## config.mk

```make
export PLATFORM = asap7
export DESIGN_NAME = fft_frame_sequencer
export DESIGN_NICKNAME = d
export VERILOG_FILES = /design/src/rtl/fft_frame_sequencer_pkg.sv /design/src/rtl/fft_frame_sequencer_peak_tracker.sv /design/src/rtl/fft_frame_sequencer.sv
export SDC_FILE = /design/constraint.sdc
export NUM_CORES = 1
export LEC_CHECK = 0
export BUFFER_PORTS_ARGS = -buffer_cell BUFx3_ASAP7_75t_R
export CORE_MARGIN = 2
export CORE_UTILIZATION = 35
export CORNER = TC
export CTS_CLUSTER_DIAMETER = 50
export DETAILED_ROUTE_END_ITERATION = 10
export GPL_ROUTABILITY_DRIVEN = 0
export HOLD_SLACK_MARGIN = 12.0
export SYNTH_ARGS = -nofsm -noshare
export SYNTH_HDL_FRONTEND = slang
export SYNTH_SLANG_ARGS = --single-unit
export TNS_END_PERCENT = 20
```

## constraint.sdc

```tcl
# times in ps, capacitances in fF
create_clock -name clk -period 1550 [get_ports clk]
set_clock_uncertainty 5 [all_clocks]
set_input_delay 155 -clock clk [delete_from_list [all_inputs] [get_ports clk]]
set_output_delay 155 -clock clk [all_outputs]
set_load 2 [all_outputs]
```

## src/rtl/fft_frame_sequencer_pkg.sv

```systemverilog
// Shared types and constants for the R2FFT frame sequencer.
package fft_seq_pkg;

    localparam int ADC_W        = 12;
    localparam int ADC_MIDSCALE = 2048;

    typedef enum logic [2:0] {
        S_IDLE,
        S_FILL,
        S_START,
        S_WAIT,
        S_SCAN,
        S_REPORT
    } seq_state_t;

endpackage

```

## src/rtl/fft_frame_sequencer_peak_tracker.sv

```systemverilog
// Running |re|+|im| maximum over the returned DMA words; the lowest bin wins ties.
module peak_tracker #(
    parameter int FFT_DW = 16,
    parameter int BIN_W  = 9
) (
    input  logic                     clk,
    input  logic                     rst,
    input  logic                     clear,
    input  logic                     load,
    input  logic [BIN_W-1:0]         bin,
    input  logic signed [FFT_DW-1:0] re,
    input  logic signed [FFT_DW-1:0] im,
    output logic [BIN_W-1:0]         max_bin,
    output logic [FFT_DW:0]          max_mag
);

    // The most negative code maps onto 2^(FFT_DW-1), which still fits unsigned.
    function automatic logic [FFT_DW-1:0] abs_val(input logic signed [FFT_DW-1:0] v);
        return v[FFT_DW-1] ? $unsigned(-v) : $unsigned(v);
    endfunction

    logic [FFT_DW:0] mag;

    assign mag = {1'b0, abs_val(re)} + {1'b0, abs_val(im)};

    always_ff @(posedge clk or posedge rst) begin
        if (rst) begin
            max_bin <= BIN_W'(1);
            max_mag <= '0;
        end else if (clear) begin
            max_bin <= BIN_W'(1);
            max_mag <= '0;
        end else if (load && (mag > max_mag)) begin
            max_bin <= bin;
            max_mag <= mag;
        end
    end

endmodule

```

## src/rtl/fft_frame_sequencer.sv

```systemverilog
// Captures one frame of ADC samples into R2FFT, runs it, and reports the
// peak-magnitude bin of the lower half-spectrum read back over the DMA port.
module fft_frame_sequencer
    import fft_seq_pkg::*;
#(
    parameter int FFT_LENGTH = 1024,
    parameter int FFT_DW     = 16,
    parameter int DMA_LAT    = 2,
    parameter int FFT_N      = $clog2(FFT_LENGTH)
) (
    input  logic                     clk,
    input  logic                     rst,
    input  logic                     enable,
    input  logic                     sample_valid,
    input  logic [ADC_W-1:0]         sample_data,
    output logic                     input_stream_active,
    output logic signed [FFT_DW-1:0] input_real,
    output logic                     run,
    input  logic                     done,
    input  logic signed [7:0]        bfpexp,
    output logic                     dmaact,
    output logic [FFT_N-1:0]         dmaa,
    input  logic signed [FFT_DW-1:0] dmadr_real,
    input  logic signed [FFT_DW-1:0] dmadr_imag,
    output logic                     peak_valid,
    output logic [FFT_N-2:0]         peak_bin,
    output logic [FFT_DW:0]          peak_mag,
    output logic signed [7:0]        peak_exp,
    output logic [7:0]               drop_cnt,
    output logic                     busy
);

    localparam int HALF      = FFT_LENGTH / 2;
    localparam int SCAN_LAST = HALF - 1 + DMA_LAT;
    localparam int SCW       = $clog2(SCAN_LAST + 1);

    seq_state_t        state, state_n;
    logic [FFT_N-1:0]  sample_cnt;
    logic [SCW-1:0]    scan_cnt;
    logic signed [7:0] exp_q;
    logic [DMA_LAT-1:0] vld_p;
    logic [FFT_N-2:0]  bin_p [DMA_LAT];
    logic [FFT_N-2:0]  max_bin;
    logic [FFT_DW:0]   max_mag;
    logic              accept, last_sample, scan_start, addr_more;

    // Offset-binary to two's complement, then left-justified in the FFT word.
    function automatic logic signed [FFT_DW-1:0] to_signed(input logic [ADC_W-1:0] code);
        logic signed [ADC_W-1:0] centered;
        centered = $signed(code - ADC_W'(ADC_MIDSCALE));
        return {centered, {(FFT_DW-ADC_W){1'b0}}};
    endfunction

    function automatic logic [7:0] sat_inc(input logic [7:0] c);
        return (c == 8'hFF) ? c : c + 8'd1;
    endfunction

    always_comb begin
        state_n     = state;
        accept      = (state == S_FILL) && sample_valid;
        last_sample = accept && (sample_cnt == FFT_N'(FFT_LENGTH - 1));
        scan_start  = (state == S_WAIT) && done;
        addr_more   = (state == S_SCAN) && dmaact && (dmaa < FFT_N'(HALF - 1));
        case (state)
            S_IDLE:   if (enable) state_n = S_FILL;
            S_FILL:   if (last_sample) state_n = S_START;
            S_START:  state_n = S_WAIT;
            S_WAIT:   if (done) state_n = S_SCAN;
            S_SCAN:   if (scan_cnt == SCW'(SCAN_LAST)) state_n = S_REPORT;
            S_REPORT: state_n = enable ? S_FILL : S_IDLE;
            default:  state_n = S_IDLE;
        endcase
    end

    always_ff @(posedge clk or posedge rst) begin
        if (rst) begin
            state               <= S_IDLE;
            busy                <= 1'b0;
            run                 <= 1'b0;
            input_stream_active <= 1'b0;
            input_real          <= '0;
            drop_cnt            <= '0;
            sample_cnt          <= '0;
            dmaact              <= 1'b0;
            dmaa                <= '0;
            scan_cnt            <= '0;
            exp_q               <= '0;
            vld_p               <= '0;
            peak_valid          <= 1'b0;
            peak_bin            <= '0;
            peak_mag            <= '0;
            peak_exp            <= '0;
        end else begin
            state               <= state_n;
            busy                <= (state_n != S_IDLE);
            run                 <= (state_n == S_START);
            input_stream_active <= accept;
            if (accept) input_real <= to_signed(sample_data);
            if (sample_valid && (state != S_FILL)) drop_cnt <= sat_inc(drop_cnt);
            // Power-of-2 length lets the counter wrap to 0 on the last sample.
            if (state != S_FILL) sample_cnt <= '0;
            else if (accept)     sample_cnt <= sample_cnt + FFT_N'(1);

            dmaact   <= scan_start || addr_more;
            dmaa     <= scan_start ? FFT_N'(1) : (addr_more ? dmaa + FFT_N'(1) : '0);
            scan_cnt <= (state == S_SCAN) ? scan_cnt + SCW'(1) : '0;
            if (scan_start) exp_q <= bfpexp;

            vld_p[0] <= dmaact;
            for (int i = 1; i < DMA_LAT; i++) vld_p[i] <= vld_p[i-1];

            peak_valid <= (state_n == S_REPORT);
            if (state_n == S_REPORT) begin
                peak_bin <= max_bin;
                peak_mag <= max_mag;
                peak_exp <= exp_q;
            end
        end
    end

    // Bin address rides alongside the DMA read latency.
    always_ff @(posedge clk) begin
        bin_p[0] <= dmaa[FFT_N-2:0];
        for (int i = 1; i < DMA_LAT; i++) bin_p[i] <= bin_p[i-1];
    end

    peak_tracker #(
        .FFT_DW (FFT_DW),
        .BIN_W  (FFT_N - 1)
    ) u_peak (
        .clk     (clk),
        .rst     (rst),
        .clear   (scan_start),
        .load    (vld_p[DMA_LAT-1]),
        .bin     (bin_p[DMA_LAT-1]),
        .re      (dmadr_real),
        .im      (dmadr_imag),
        .max_bin (max_bin),
        .max_mag (max_mag)
    );

endmodule

```

Word level (Yosys, flattened, before mapping). Memories as Yosys holds them, arrays and structs flattened. Cells that the tools add are included.

Bits in registers: 128. Memories: 1. Memory bits (writable): 18. Bits in latches: 0. Memory bits (read-only): 0. Input bits: 57.

Memory list: bin_p (words 2, bits a word 9, read ports 2, clocked after memory_dff 0, write ports 2, line fft_frame_sequencer.sv:42) `logic [FFT_N-2:0] bin_p [DMA_LAT];`.

Shifts and indexed selects: 0. Multiplexer cells: 17. Reduce and logical (&&, ||, !) cells: 13. Add/sub/neg operators: 8. Order comparisons: 2. Divide/modulo/power cells: 0. Equal/unequal tests: 11. Multipliers: 0. Bitwise operators: 1.

Operators with widths (count): $mux 10 (5); $mux 17 (2); $mux 16 (2); $neg 16->16 (2); $add 10x1->10 const B (3); $eq 10x10->1 const B (2); $mux 9 (2); $pmux 3 s6 (1); $add 16x16->17 (1); $gt 17x17->1 (1); $mux 3 (4); $sub 12x12->12 const B (1); $lt 10x9->1 const B (1); $eq 3x2->1 const B (3); $eq 3x3->1 const B (3); $add 8x1->8 const B (1); $eq 8x8->1 const B (1); $logic_and 1x1->1 (7); $reduce_bool 2->1 (2); $eq 3x1->1 const B (1); $logic_not 3->1 (1); $ne 3x1->1 const B (1); $reduce_bool 3->1 (1); $reduce_and 2->1 (1); other kinds (3) (3).

Logic depth before layout (Yosys ltp). Gate-level depths: netlist of the first run.

Word-level depth: 7. Mapped depth: 18. Depth with buffers taken out: 14.

By module. From an unflattened synthesis of the first run, not the netlist that was laid out.

Cell total of the unflattened synthesis: 994. Area total of the unflattened synthesis: 139.370 µm².

Modules (own cells, without submodules): fft_frame_sequencer (seq. area each 43.536 µm², cells an instance 486, area each 74.722 µm², instances 1); peak_tracker (seq. area each 9.856 µm², cells an instance 508, area each 64.648 µm², instances 1).

Least setup slack after synthesis of the first run. Ideal clock, no wire load.

Path kind: input-to-reg. Start point: input port dmadr_imag[15]. End point: register u_peak.max_mag[3]. Buffers on the path: 4. Stages: 17. Setup slack: 828.7 ps. Required time: 1516.4 ps. Library setup time: 28.6 ps. Arrival time: 687.7 ps. Cell sequence: BUFx2 -> BUFx2 -> AND2x2 -> XNOR2x2 -> FAx1 -> MAJx2 -> MAJx2 -> OAI21x1 -> AO222x2 -> AOI221x1 -> OA211x2 -> OA33x2 -> AO221x1 -> BUFx6f -> BUFx3 -> AO21x1 -> AOI21x1.

Word-level cells in the longest chain between the ends: 6.

RTL lines: start, declared (line fft_frame_sequencer.sv:24) `input logic signed [FFT_DW-1:0] dmadr_imag,`; $neg 16->16 (line fft_frame_sequencer_peak_tracker.sv:19) `return v[FFT_DW-1] ? $unsigned(-v) : $unsigned(v);`; $mux 16 (*) (line fft_frame_sequencer_peak_tracker.sv:19); $add 16x16->17 (*) (line fft_frame_sequencer_peak_tracker.sv:24) `assign mag = {1'b0, abs_val(re)} + {1'b0, abs_val(im)};`; $gt 17x17->1 (line fft_frame_sequencer_peak_tracker.sv:33) `end else if (load && (mag > max_mag)) begin`; $logic_and 1x1->1 (line fft_frame_sequencer_peak_tracker.sv:33); $reduce_bool 2->1 (no source line); end signal, assigned (line fft_frame_sequencer_peak_tracker.sv:35) `max_mag <= mag;`; end, declared (line fft_frame_sequencer_peak_tracker.sv:14) `output logic [FFT_DW:0] max_mag`.

Every way passes the cells marked *; elsewhere a longest branch is shown, timed or not. The select of a mux whose other input is x is not followed. A chain may end at the register's enable or synchronous reset.

Final worst setup path of the first run.
Start point: input port dmadr_imag[0]. End point: register u_peak.max_mag[9].

The elaborated chain is that of the path after synthesis.

==> results of run 1 <==
## power groups by stage
stage | Combinational [uW] | Clock (uW) | Sequential (uW)
finish | 89.3 | 108 | 94.1
global route | 93.5 | 113 | 94.5
CTS | 89.8 | 110 | 94.2
detailed placement | 89.6 | 0 | 96.2
global placement | 89.4 | 0 | 96.0
floorplan | 74.4 | 0 | 95.7
## path summary, 6_finish.rpt
kind                                            endpoint  slack (ps)           startpoint  cells after the start
min in group asynchronous        peak_exp[4]$_DFFE_PP0P_          91                  rst                      2
setup reg to reg                          busy$_DFF_PP0_         994   state[2]$_DFF_PP0_                      8
max in group asynchronous  u_peak.max_bin[0]$_DFFE_PP1P_        1222                  rst                      3
setup / recovery           u_peak.max_mag[9]$_DFFE_PP0P_         813        dmadr_imag[0]                     15
hold reg to reg                     bin_p[0][12]$_DFF_P_          34  bin_p[0][3]$_DFF_P_                      1
hold / removal                      bin_p[0][12]$_DFF_P_          34  bin_p[0][3]$_DFF_P_                      1
## cells in the mapped netlist, types with 6 or more instances
cell type	n
XNOR2x2	40
NOR3x1	6
AO221x1	8
BUFx6f	6
MAJx2	11
NOR2x1	13
AOI211x1	14
OR4x1	22
AOI21x1	11
AO21x1	60
INVx1	120
OA211x2	21
OAI21x1	13
XOR2x2	22
DFFHQNx1	18
BUFx2	31
DFFASRHQNx1	127
AND3x1	40
NAND2x1	57
OR2x2	28
OR3x1	26
AND2x2	33
AND4x1	10
OA21x2	78
OA31x2	6
NAND3x1	8
## layer usage
layer | track usage, % | up-vias | wire length (microns)
M1 | - | 3298 | -
M2 | 14.57 | 4825 | 1145
M3 | 11.47 | 367 | 1260
M4 | 2.053 | 103 | 179
M5 | 1.861 | 2 | 103
M6 | 0 | 0 | 0
M7 | 0 | - | 0
## worst max-delay path, cell delays in order
cell	delay, ps
BUFx3	24
OR5x1	84
OR4x1	49
AO221x1	45
OA211x2	47
AO21x1	25
AO221x1	30
AO21x1	26
XNOR2x1	28
XNOR2x2	33
AND5x2	46
AO221x1	32
BUFx3	50
NAND2x2	58
OA211x2	51
## cell type report
| cell class | count | area (sq um) |
|---|---|---|
| fill | 1804 | 202.6 |
| timing repair buffer | 128 | 11.37 |
| inverter | 120 | 5.307 |
| tie | 132 | 5.774 |
| clock buffer | 25 | 4.811 |
| multi-input combinational | 564 | 63.35 |
| tap | 138 | 4.024 |
| clock inverter | 6 | 0.4811 |
| sequential | 145 | 53.39 |
## state kept, by name, indices dropped and copies added, names as in the netlist
signal,cells
sample_cnt,10
exp_q,8
peak_valid,1
vld_p,2
busy,1
input_real,12
u_peak.max_mag,17
bin_p,18
peak_mag,17
scan_cnt,10
dmaact,1
peak_bin,9
u_peak.max_bin,9
drop_cnt,8
input_stream_active,1
dmaa,9
state,3
run,1
peak_exp,8
## cell families (layout without fill, tap and decap cells)
family	after synthesis	after routing	synth area share, %
other	2	132	0.06961
buffers and inverters	162	279	7.042
adders and majority gates	12	12	1.311
DFF	145	145	42.48
AOI/OAI and AO/OA	233	233	21.44
xor gates and xnor gates	66	66	8.469
and+or+nand+nor	253	253	19.19
## stage by stage
step / cell area, sq um / setup slack, ps
after global placement: 142.9 / 683.8
after floorplan: 131.4 / 828.7
after CTS: 148.5 / 823.1
after detailed placement: 143.2 / 737.5
final: 148.5 / 812.8
after global routing: 148.5 / 802.1
==> summary.txt, run 1 <==
Critical path
  • CP startpoint kind: primary input
  • Worst path required time: 1615 ps
  • WP data arrival: 802 ps
  • Critical path endpoint category: flop
  • WS Path Type: primary input to flop
  • Critical Path Fanout Max: 33

STA
  • Setup TNS: 0 ps
  • Final hold violation count: 0
  • Setup repair after global routing missed its margin: false
  • Final Slew Violations: 0
  • Fin crit period: 737.2 ps
  • Worst hold slack: 33.55 ps
  • Worst relative slew slack: 23.73%
  • Max Fclk: 1356 MHz
  • Final period util: 47.56%
  • Worst Tran Pin Value: 244.1 ps
  • # setup viols final: 0

Finish
  • Fin cells: 1,258
  • # nets final: 1,166
  • Fraction of layout instances using a drive strength above 1: 37.14%
  • Area Growth Syn to Fin: 18.17%
  • Most frequent cells in the layout: DFFASRHQNx1, TIEHIx1, BUFx3, INVx1, OA21x2
  • Final core occ: 42.30%
  • N_diodes: 0

Synth
  • Syn Std Cell Area: 125.7 sq um
  • Yosys top cell area share: 38.31%
  • Synth warn: 1
  • Sequential share of the synthesized area: 42.48%
  • Yosys top cell by area: DFFASRHQNx1
  • Flops & latches, synth: 145
  • Gate Count Post-Synth: 873
  • Post-synth top flop: DFFASRHQNx1
  • Yosys cell types: 50
  • Syn avg cell area: 0.1440 sq um
  • Area contributors post-synth: DFFASRHQNx1, OA21x2, XNOR2x2
  • Synth async-reset ratio: 87.59%

Routing
  • Final antenna-violating net count: 0
  • DRT Wirelength: 2688 microns
  • Wire per inst: 2.137 microns
  • 1st-pass router iterations: 4
  • DR iter-0 viols: 154
  • Vias: 8,595
  • DR vias/cell: 6.832
  • # DRC: 0

Floorplanning
  • Initial Util: 35.80%
  • Die Ht: 22.95 microns
  • Die Area: 526.7 sq um
  • Core ar.: 351.1 sq um
  • Ports: 130
  • Std-Cell Rows: 69
  • Width of the die: 22.95 microns

Placed design
  • I/O Buffers: 124
  • Post-DP HPWL: 2068 microns
  • Placed cell count: 1,227

Power and ir drop
  • Sw Pwr: 93.67 uW
  • Cell Int Power: 197.6 uW
  • Seq pwr share: 32.3%
  • Sw frac: 32.14%
  • Comb pwr share: 30.6%
  • Leakage power: 0.1149 uW
  • Max VDD drop: 0.7070 mV
  • Final Power: 291.4 uW
  • Power density cells: 1962 nW/um^2
  • Clock power frac: 37.1%

CTS
  • CTS tree: built
  • Clock latency on the worst-skew pair: 85 ps
  • TritonCTS buffer count: 17
  • CTS max path bufs: 2
  • Hold buffers post-CTS: 0
  • Root Buffer: BUFx4
  • Resized Gates After CTS: 0
  • Clk sink count: 145
  • Worst-path clk slew: 15 ps
  • Post-CTS Setup Repair Bufs: 0
  • # H-tree levels: 4

Global routing
  • All-Layer GR Usage: 6.114%
  • First-pass GRT wire length: 4218 microns
  • Largest net degree at the start of global routing: 73
  • Vias in the first global route: 7,773
  • Global route overflow: 0

Run
  • Max-Cap Viols: 0

Hold path
  • Hold Path Class: flop to flop

Outcome
  • Status: completed
No activity file was read; power rests on OpenSTA's default activity.
==> run 2: changes to the inputs <==
--- a/config.mk
+++ b/config.mk
@@ -5,6 +5,7 @@
 export SDC_FILE = /design/constraint.sdc
 export NUM_CORES = 1
 export LEC_CHECK = 0
+export ABC_AREA = 1
 export BUFFER_PORTS_ARGS = -buffer_cell BUFx3_ASAP7_75t_R
 export CORE_MARGIN = 2
 export CORE_UTILIZATION = 35
==> constraint.sdc (replaced) <==
# times in ps, capacitances in fF
create_clock -name clk -period 710 [get_ports clk]
set_clock_uncertainty 5 [all_clocks]
set_input_delay 71 -clock clk [delete_from_list [all_inputs] [get_ports clk]]
set_output_delay 71 -clock clk [all_outputs]
set_load 2 [all_outputs]
==> run 2 against run 1 <==
  * Die area grew 17%
  * Largest power group is now combinational cells
  * Total power grew to 2.7 times the previous value
  * Via count grew 19%
  * Critical path type unchanged
==> summary.txt, run 2 <==
Global routing
  • All-Layer GR Usage: 6.016% (-0.098 points)
  • Global route overflow: 0 (unchanged)
  • Vias in the first global route: 9,474 (+22%)
  • First-pass GRT wire length: 4848 microns (+15%)
  • Largest net degree at the start of global routing: 84 (+15%)

Finish
  • # nets final: 1,507 (+29%)
  • Fillers: 2,207 (+22%)
  • Most frequent cells in the layout: INVx1, NAND2x1, NOR2x1, BUFx3
  • Fraction of layout instances using a drive strength above 1: 22.37% (-15 points)
  • Area Growth Syn to Fin: 17.29%
  • Final core occ: 41.69% (-0.60 points)
  • Largest regs: bin_p x18, peak_mag x17, u_peak.max_mag x17
  • Most common cell after layout, fill and taps aside: INVx1
  • Register with the most flip-flops: bin_p
  • Max reg flops: 18 (unchanged)
  • N_diodes: 0 (unchanged)

CTS
  • Hold buffers post-CTS: 22 (+22)
  • # H-tree levels: 4 (unchanged)
  • CTS tree: built
  • Resized Gates After CTS: 0 (unchanged)
  • Post-CTS Setup Repair Bufs: 0 (unchanged)
  • Worst-path clk slew: 15 ps (about the same)
  • Clock latency on the worst-skew pair: 85 ps (about the same)
  • TritonCTS buffer count: 17 (unchanged)
  • Root Buffer: BUFx4
  • CTS max path bufs: 2 (unchanged)
  • Clk sink count: 145 (unchanged)

Floorplanning
  • Die Ht: 24.79 microns (+8.0%)
  • Initial Util: 35.55% (-0.25 points)
  • Core ar.: 425.5 sq um (+21%)
  • Ports: 130 (unchanged)
  • Width of the die: 24.79 microns (+8.0%)
  • Die Area: 614.4 sq um (+17%)
  • Std-Cell Rows: 76 (+10%)

Routing
  • DR vias/cell: 6.317 (-7.5%)
  • Final antenna-violating net count: 0 (unchanged)
  • DR iter-0 viols: 262 (+70%)
  • # DRC: 0 (unchanged)
  • Wire per inst: 1.879 microns (-12%)
  • 1st-pass router iterations: 4 (unchanged)
  • Vias: 10,200 (+19%)
  • DRT Wirelength: 3032 microns (+13%)

Synth
  • Yosys top cell by area: DFFASRHQNx1
  • Post-synth top flop: DFFASRHQNx1
  • Most instantiated cells after synthesis: INVx1, NAND2x1, NOR2x1
  • Flops & latches, synth: 145 (unchanged)
  • Gate Count Post-Synth: 1,177 (+35%)
  • Area contributors post-synth: DFFASRHQNx1, NAND2x1, NOR2x1
  • Most frequent cell after synthesis: INVx1
  • Yosys cell types: 40 (-20%)
  • Syn avg cell area: 0.1285 sq um (-11%)
  • Yosys top cell area share: 31.83% (-6.5 points)
  • Syn Std Cell Area: 151.3 sq um (+20%)
  • Sequential share of the synthesized area: 35.30% (-7.2 points)
  • Synth warn: 1 (unchanged)
  • Synth async-reset ratio: 87.59% (unchanged)

STA
  • Fin crit period: 563.4 ps
  • Setup repair after global routing missed its margin: false
  • Setup WS post-layout: 146.6 ps (-666.2 ps)
  • # setup viols final: 0 (unchanged)
  • Final hold violation count: 0 (unchanged)
  • Worst Tran Pin Value: 218.3 ps (-25.77 ps)
  • Final period util: 79.35%
  • Setup TNS: 0 ps (unchanged)
  • Max Fclk: 1775 MHz
  • Worst relative slew slack: 31.79% (+8.1 points)
  • Final Slew Violations: 0 (unchanged)

Critical path
  • Critical path endpoint category: flop
  • WP data arrival: 617 ps (-185 ps)
  • Critical Path Fanout Max: 13 (-61%)
  • CP startpoint kind: primary input
  • WS Path Type: primary input to flop
  • Worst path required time: 764 ps (-852 ps)

Power and ir drop
  • Max VDD drop: 1.414 mV (+100%)
  • Cell Int Power: 461.4 uW (+130%)
  • Seq pwr share: 26.3% (-6.0 points)
  • Clock power frac: 31.8% (-5.3 points)
  • Sw frac: 40.39% (+8.2 points)
  • Final Power: 774.2 uW (+170%)
  • Comb pwr share: 41.9% (+11 points)
  • Sw Pwr: 312.7 uW (+230%)
  • Power density cells: 4364 nW/um^2 (+120%)
  • Leakage power: 0.1298 uW (+13%)

Hold path
  • Hold Path Class: primary input to async pin

Outcome
  • Status: completed

Placed design
  • Post-DP HPWL: 2458 microns (+19%)
  • Setup slack at placement: 61.39 ps (-676.1 ps)
  • I/O Buffers: 124 (unchanged)

Run
  • Max-Cap Viols: 0 (unchanged)
==> run 2: final timing paths <==
check                                                from                            end  slack, ps  cells past startpoint
min                                                   rst        peak_mag[2]$_DFFE_PP0P_         12                      2
min reg2reg                           bin_p[0][0]$_DFF_P_            bin_p[0][9]$_DFF_P_         33                      1
max reg2reg                u_peak.max_mag[16]$_DFFE_PP0P_  u_peak.max_bin[2]$_DFFE_PP0P_        312                     13
max in group asynchronous                             rst  u_peak.max_bin[0]$_DFFE_PP1P_        511                      3
min in group clk                                bfpexp[3]           exp_q[3]$_DFFE_PP0P_         17                      3
max                                        dmadr_imag[15]  u_peak.max_bin[2]$_DFFE_PP0P_        147                     20
==> run 2: power by group through the flow <==
stage / clock network [uW] / logic [uW] / registers [uW]
floorplan: 0 / 284 / 205
global placement: 0 / 322 / 208
detailed placement: 0 / 324 / 208
CTS: 250 / 327 / 204
global route: 259 / 343 / 204
finish: 247 / 324 / 203
==> run 2: cell families (layout without fill, tap and decap cells) <==
kind of cell               count (synthesis)  count (layout)  synth area share [%]
AOI/OAI and AO/OA                        282             282                 20.53
xor gates and xnor gates                  69              69                 7.316
buffers and inverters                    250             405                 8.386
adders and majority gates                  6               6                0.5687
and+or+nand+nor                          423             423                 27.84
DFF                                      145             145                 35.30
other                                      2             132               0.05784
==> run 2: critical path, cell delays in order <==
cell	delay, ps
BUFx3	31
OAI21x1	28
OAI22x1	23
INVx1	20
FAx1	48
MAJx2	42
OAI21x1	22
OAI21x1	35
INVx1	28
OAI21x1	33
NAND2x2	22
NAND3x1	22
AOI21x1	18
NOR2x1	15
NAND2x1	15
NOR2x1	14
AOI21x1	14
OAI21x1	67
NAND2x1	22
NAND2x1	16
==> run 2: metal layers <==
| metal | wire length (microns) | up-vias | track usage (%) |
|---|---|---|---|
| M1 | - | 4128 | - |
| M2 | 1152 | 5573 | 12.84 |
| M3 | 1571 | 380 | 12.82 |
| M4 | 208 | 115 | 2.011 |
| M5 | 99 | 0 | 1.438 |
| M6 | 0 | 0 | 0 |
| M7 | 0 | - | 0 |
==> run 2: area by class of cell <==
type	count	area, sq um	share of cell area, %
tap	152	4.432	2.498
tie	132	5.774	3.254
sequential	145	53.39	30.10
clock buffer	27	5.205	2.934
multi-input combinational	780	85.09	47.96
timing repair buffer	157	13.44	7.577
clock inverter	5	0.3937	0.2219
inverter	216	9.681	5.457
==> run 2: through the flow <==
step | instance area, sq um | cells | hold slack (ps)
final | 177.4 | 1614 | 12.22
after floorplan | 156.9 | 1307 | 37.40
after detailed placement | 170.1 | 1558 | 37.77
after global placement | 170.1 | 1558 | 37.54
after CTS | 177.3 | 1612 | 13.18
after global routing | 177.4 | 1614 | 12.15
==> run 3: changes to the inputs <==
--- a/config.mk
+++ b/config.mk
@@ -5,7 +5,7 @@
 export SDC_FILE = /design/constraint.sdc
 export NUM_CORES = 1
 export LEC_CHECK = 0
-export ABC_AREA = 1
+export ABC_AREA = 0
 export BUFFER_PORTS_ARGS = -buffer_cell BUFx3_ASAP7_75t_R
 export CORE_MARGIN = 2
 export CORE_UTILIZATION = 35
==> constraint.sdc (replaced) <==
# times in ps, capacitances in fF
create_clock -name clk -period 580 [get_ports clk]
set_clock_uncertainty 5 [all_clocks]
set_input_delay 58 -clock clk [delete_from_list [all_inputs] [get_ports clk]]
set_output_delay 58 -clock clk [all_outputs]
set_load 2 [all_outputs]
==> run 3 against run 2 <==
  * Utilization rose by 3.9 points
  * Combinational power fell by 14%
  * Setup slack got worse by 100 ps
  * Clock power rose by 6%
  * Non-clock buffer count rose by 106
  * Sequential power rose by 24%
  * Global-route usage rose by 0.091 points
  * First-iteration DRC count fell by 26%
  * Total power rose by 2.3%
  * Via count fell by 11%
==> summary.txt, run 3 (synthesis gave the netlist of run 1 again) <==
STA
  • # setup viols final: 0 (unchanged)
  • Fin crit period: 535.2 ps
  • Worst relative slew slack: 21.08% (-11 points)
  • Final hold violation count: 0 (unchanged)
  • Setup repair after global routing missed its margin: false
  • Max Fclk: 1868 MHz
  • Setup WS post-layout: 44.79 ps (-101.8 ps)
  • Worst Tran Pin Value: 252.6 ps (+34.27 ps)
  • Final Slew Violations: 0 (unchanged)
  • Setup TNS: 0 ps (unchanged)
  • Final period util: 92.28%

Finish
  • Fillers: 1,776 (-20%)
  • Finished Cell Area: 159.9 sq um (-9.9%)
  • Largest regs: bin_p x18, peak_mag x17, u_peak.max_mag x17
  • Most frequent cells in the layout: BUFx3, DFFASRHQNx1, TIEHIx1, INVx1, OA21x2
  • Area Growth Syn to Fin: 27.25%
  • Max reg flops: 18 (unchanged)
  • # nets final: 1,301 (-14%)
  • Register with the most flip-flops: bin_p
  • Fraction of layout instances using a drive strength above 1: 43.95% (+22 points)
  • N_diodes: 0 (unchanged)
  • Most common cell after layout, fill and taps aside: BUFx3
  • Final core occ: 45.55% (+3.9 points)

Global routing
  • Global route overflow: 0 (unchanged)
  • First-pass GRT wire length: 4244 microns (-12%)
  • All-Layer GR Usage: 6.107% (+0.091 points)
  • Vias in the first global route: 8,355 (-12%)
  • Largest net degree at the start of global routing: 93 (+11%)

Floorplanning
  • Width of the die: 22.95 microns (-7.4%)
  • Std-Cell Rows: 69 (-9.2%)
  • Initial Util: 35.80% (+0.25 points)
  • Die Ht: 22.95 microns (-7.4%)
  • Die Area: 526.7 sq um (-14%)
  • Ports: 130 (unchanged)
  • Core ar.: 351.1 sq um (-17%)

CTS
  • Worst-path clk slew: 18 ps (+3 ps)
  • Clock latency on the worst-skew pair: 85 ps (about the same)
  • TritonCTS buffer count: 17 (unchanged)
  • # H-tree levels: 4 (unchanged)
  • Root Buffer: BUFx4
  • Resized Gates After CTS: 0 (unchanged)
  • Clk sink count: 145 (unchanged)
  • CTS max path bufs: 2 (unchanged)
  • CTS tree: built

Critical path
  • CP bufs+invs: 3 (unchanged)
  • Worst R2R Path Depth: 8 (-5)
  • Critical Path Fanout Max: 13 (unchanged)
  • CP peak stage delay: 52 ps (-15 ps)
  • CP startpoint kind: primary input
  • Slowest-stage cell, CP: OR5x1
  • WP data arrival: 600 ps (-17 ps)
  • CP top delay family: compound AO/OA/AOI/OAI gates
  • CP cell instances: BUFx3 > OR5x1 > BUFx6f > AO21x1 > OA211x2 > OA221x2 > OA21x2 > AO21x1 > XOR2x2 > XNOR2x2 > OA211x2 > OA33x2 > AO221x1 > BUFx3 > AO21x1 > OA211x2
  • Critical path endpoint category: flop
  • Worst path required time: 644 ps (-119 ps)
  • WS Path Type: primary input to flop
  • Worst path depth: 16 (-20%)

Routing
  • DRT Wirelength: 2701 microns (-11%)
  • Routed length on M4: 186 microns (-11%)
  • WL M3: 1294 microns (-18%)
  • Vias: 9,098 (-11%)
  • DR vias/cell: 6.527 (+3.3%)
  • DR iter-0 viols: 195 (-26%)
  • M2 wire length: 1124 microns (-2.4%)
  • 1st-pass router iterations: 4 (unchanged)
  • Wire per inst: 1.938 microns (+3.1%)
  • # DRC: 0 (unchanged)
  • Final antenna-violating net count: 0 (unchanged)

Power and ir drop
  • Max VDD drop: 2.183 mV (+54%)
  • Power density cells: 4953 nW/um^2 (+13%)
  • Leakage power: 0.1290 uW (-0.67%)
  • Final Power: 792.1 uW (+2.3%)

Placed design
  • DP Area: 151.7 sq um (-11%)
  • Post-DP HPWL: 2135 microns (-13%)
  • Setup slack at placement: -32.61 ps (-94.00 ps)
  • I/O Buffers: 124 (unchanged)

Run
  • Max-Cap Viols: 0 (unchanged)

Hold path
  • Hold Path Class: primary input to async pin

Outcome
  • Status: completed
run 3: cell count changes in the layout (fill, tap and decap cells not counted), moves of 79 or more:
cell | previous run | this run
INVx1 | 209 | 118
BUFx3 | 132 | 214
NOR2x1 | 132 | 13
NAND2x1 | 145 | 57
AOI21x1 | 93 | 11
OAI21x1 | 92 | 13
run 3: final timing paths:
kind / from / end / slack (ps)
worst max-delay path: dmadr_real[3] / u_peak.max_mag[14]$_DFFE_PP0P_ / 45
worst min register to register: bin_p[0][8]$_DFF_P_ / bin_p[0][17]$_DFF_P_ / 34
min in group clk: sample_valid / input_real[12]$_DFFE_PP0P_ / 18
max in group asynchronous: rst / dmaa[2]$_DFF_PP0_ / 397
worst max register to register: state[2]$_DFF_PP0_ / peak_bin[7]$_DFFE_PP0P_ / 121
worst min-delay path: rst / peak_exp[4]$_DFFE_PP0P_ / 18
run 3: final cells by class:
type,count,area [sq um],share of cell area (%)
multi-input combinational,564,63.35,39.61
sequential,145,53.39,33.39
timing repair buffer,263,22.88,14.30
tie,132,5.774,3.610
inverter,120,5.307,3.318
tap,138,4.024,2.516
clock buffer,19,3.514,2.197
clock inverter,13,1.691,1.058
run 3: worst reg2reg max path, stage delays in order, from the launching register on:
cell and delay (ps):
DFFASRHQNx1 72, INVx1 25, AND3x1 29, BUFx3 29, AND5x1 91, NAND2x1 31
INVx2 47, BUFx3 62, OA21x2 48
run 3: repair_timing:
action | 4_1_cts | 5_1_grt
hold buffers | 40 | 1
endpoints found under the hold margin | 20 | 8
endpoints found under the setup margin | 0 | 0
setup buffers | 0 | 0
run 3: through the flow:
| step | hold slack, ps | cells |
|---|---|---|
| finish | 18.18 | 1394 |
| global route | 15.29 | 1394 |
| CTS | 12.58 | 1393 |
| detailed placement | 37.72 | 1321 |
| global placement | 37.89 | 1321 |
| floorplan | 37.40 | 1003 |
run 3: layer usage:
| layer | GRT usage [%] | vias to the layer above | part of all wire [%] |
|---|---|---|---|
| M1 | - | 3568 | - |
| M2 | 14.21 | 5047 | 42 |
| M3 | 12.07 | 377 | 48 |
| M4 | 1.813 | 106 | 6.9 |
| M6 | 0 | 0 | 0 |
| M5 | 1.651 | 0 | 3.5 |
| M7 | 0 | - | 0 |
run 3: power by group:
group,internal (uW),total [uW],switching (uW),leakage [uW]
Clock,136,262,126,0.00673
Combinational,150,278,128,0.0978
Sequential,236,251,14.7,0.0244
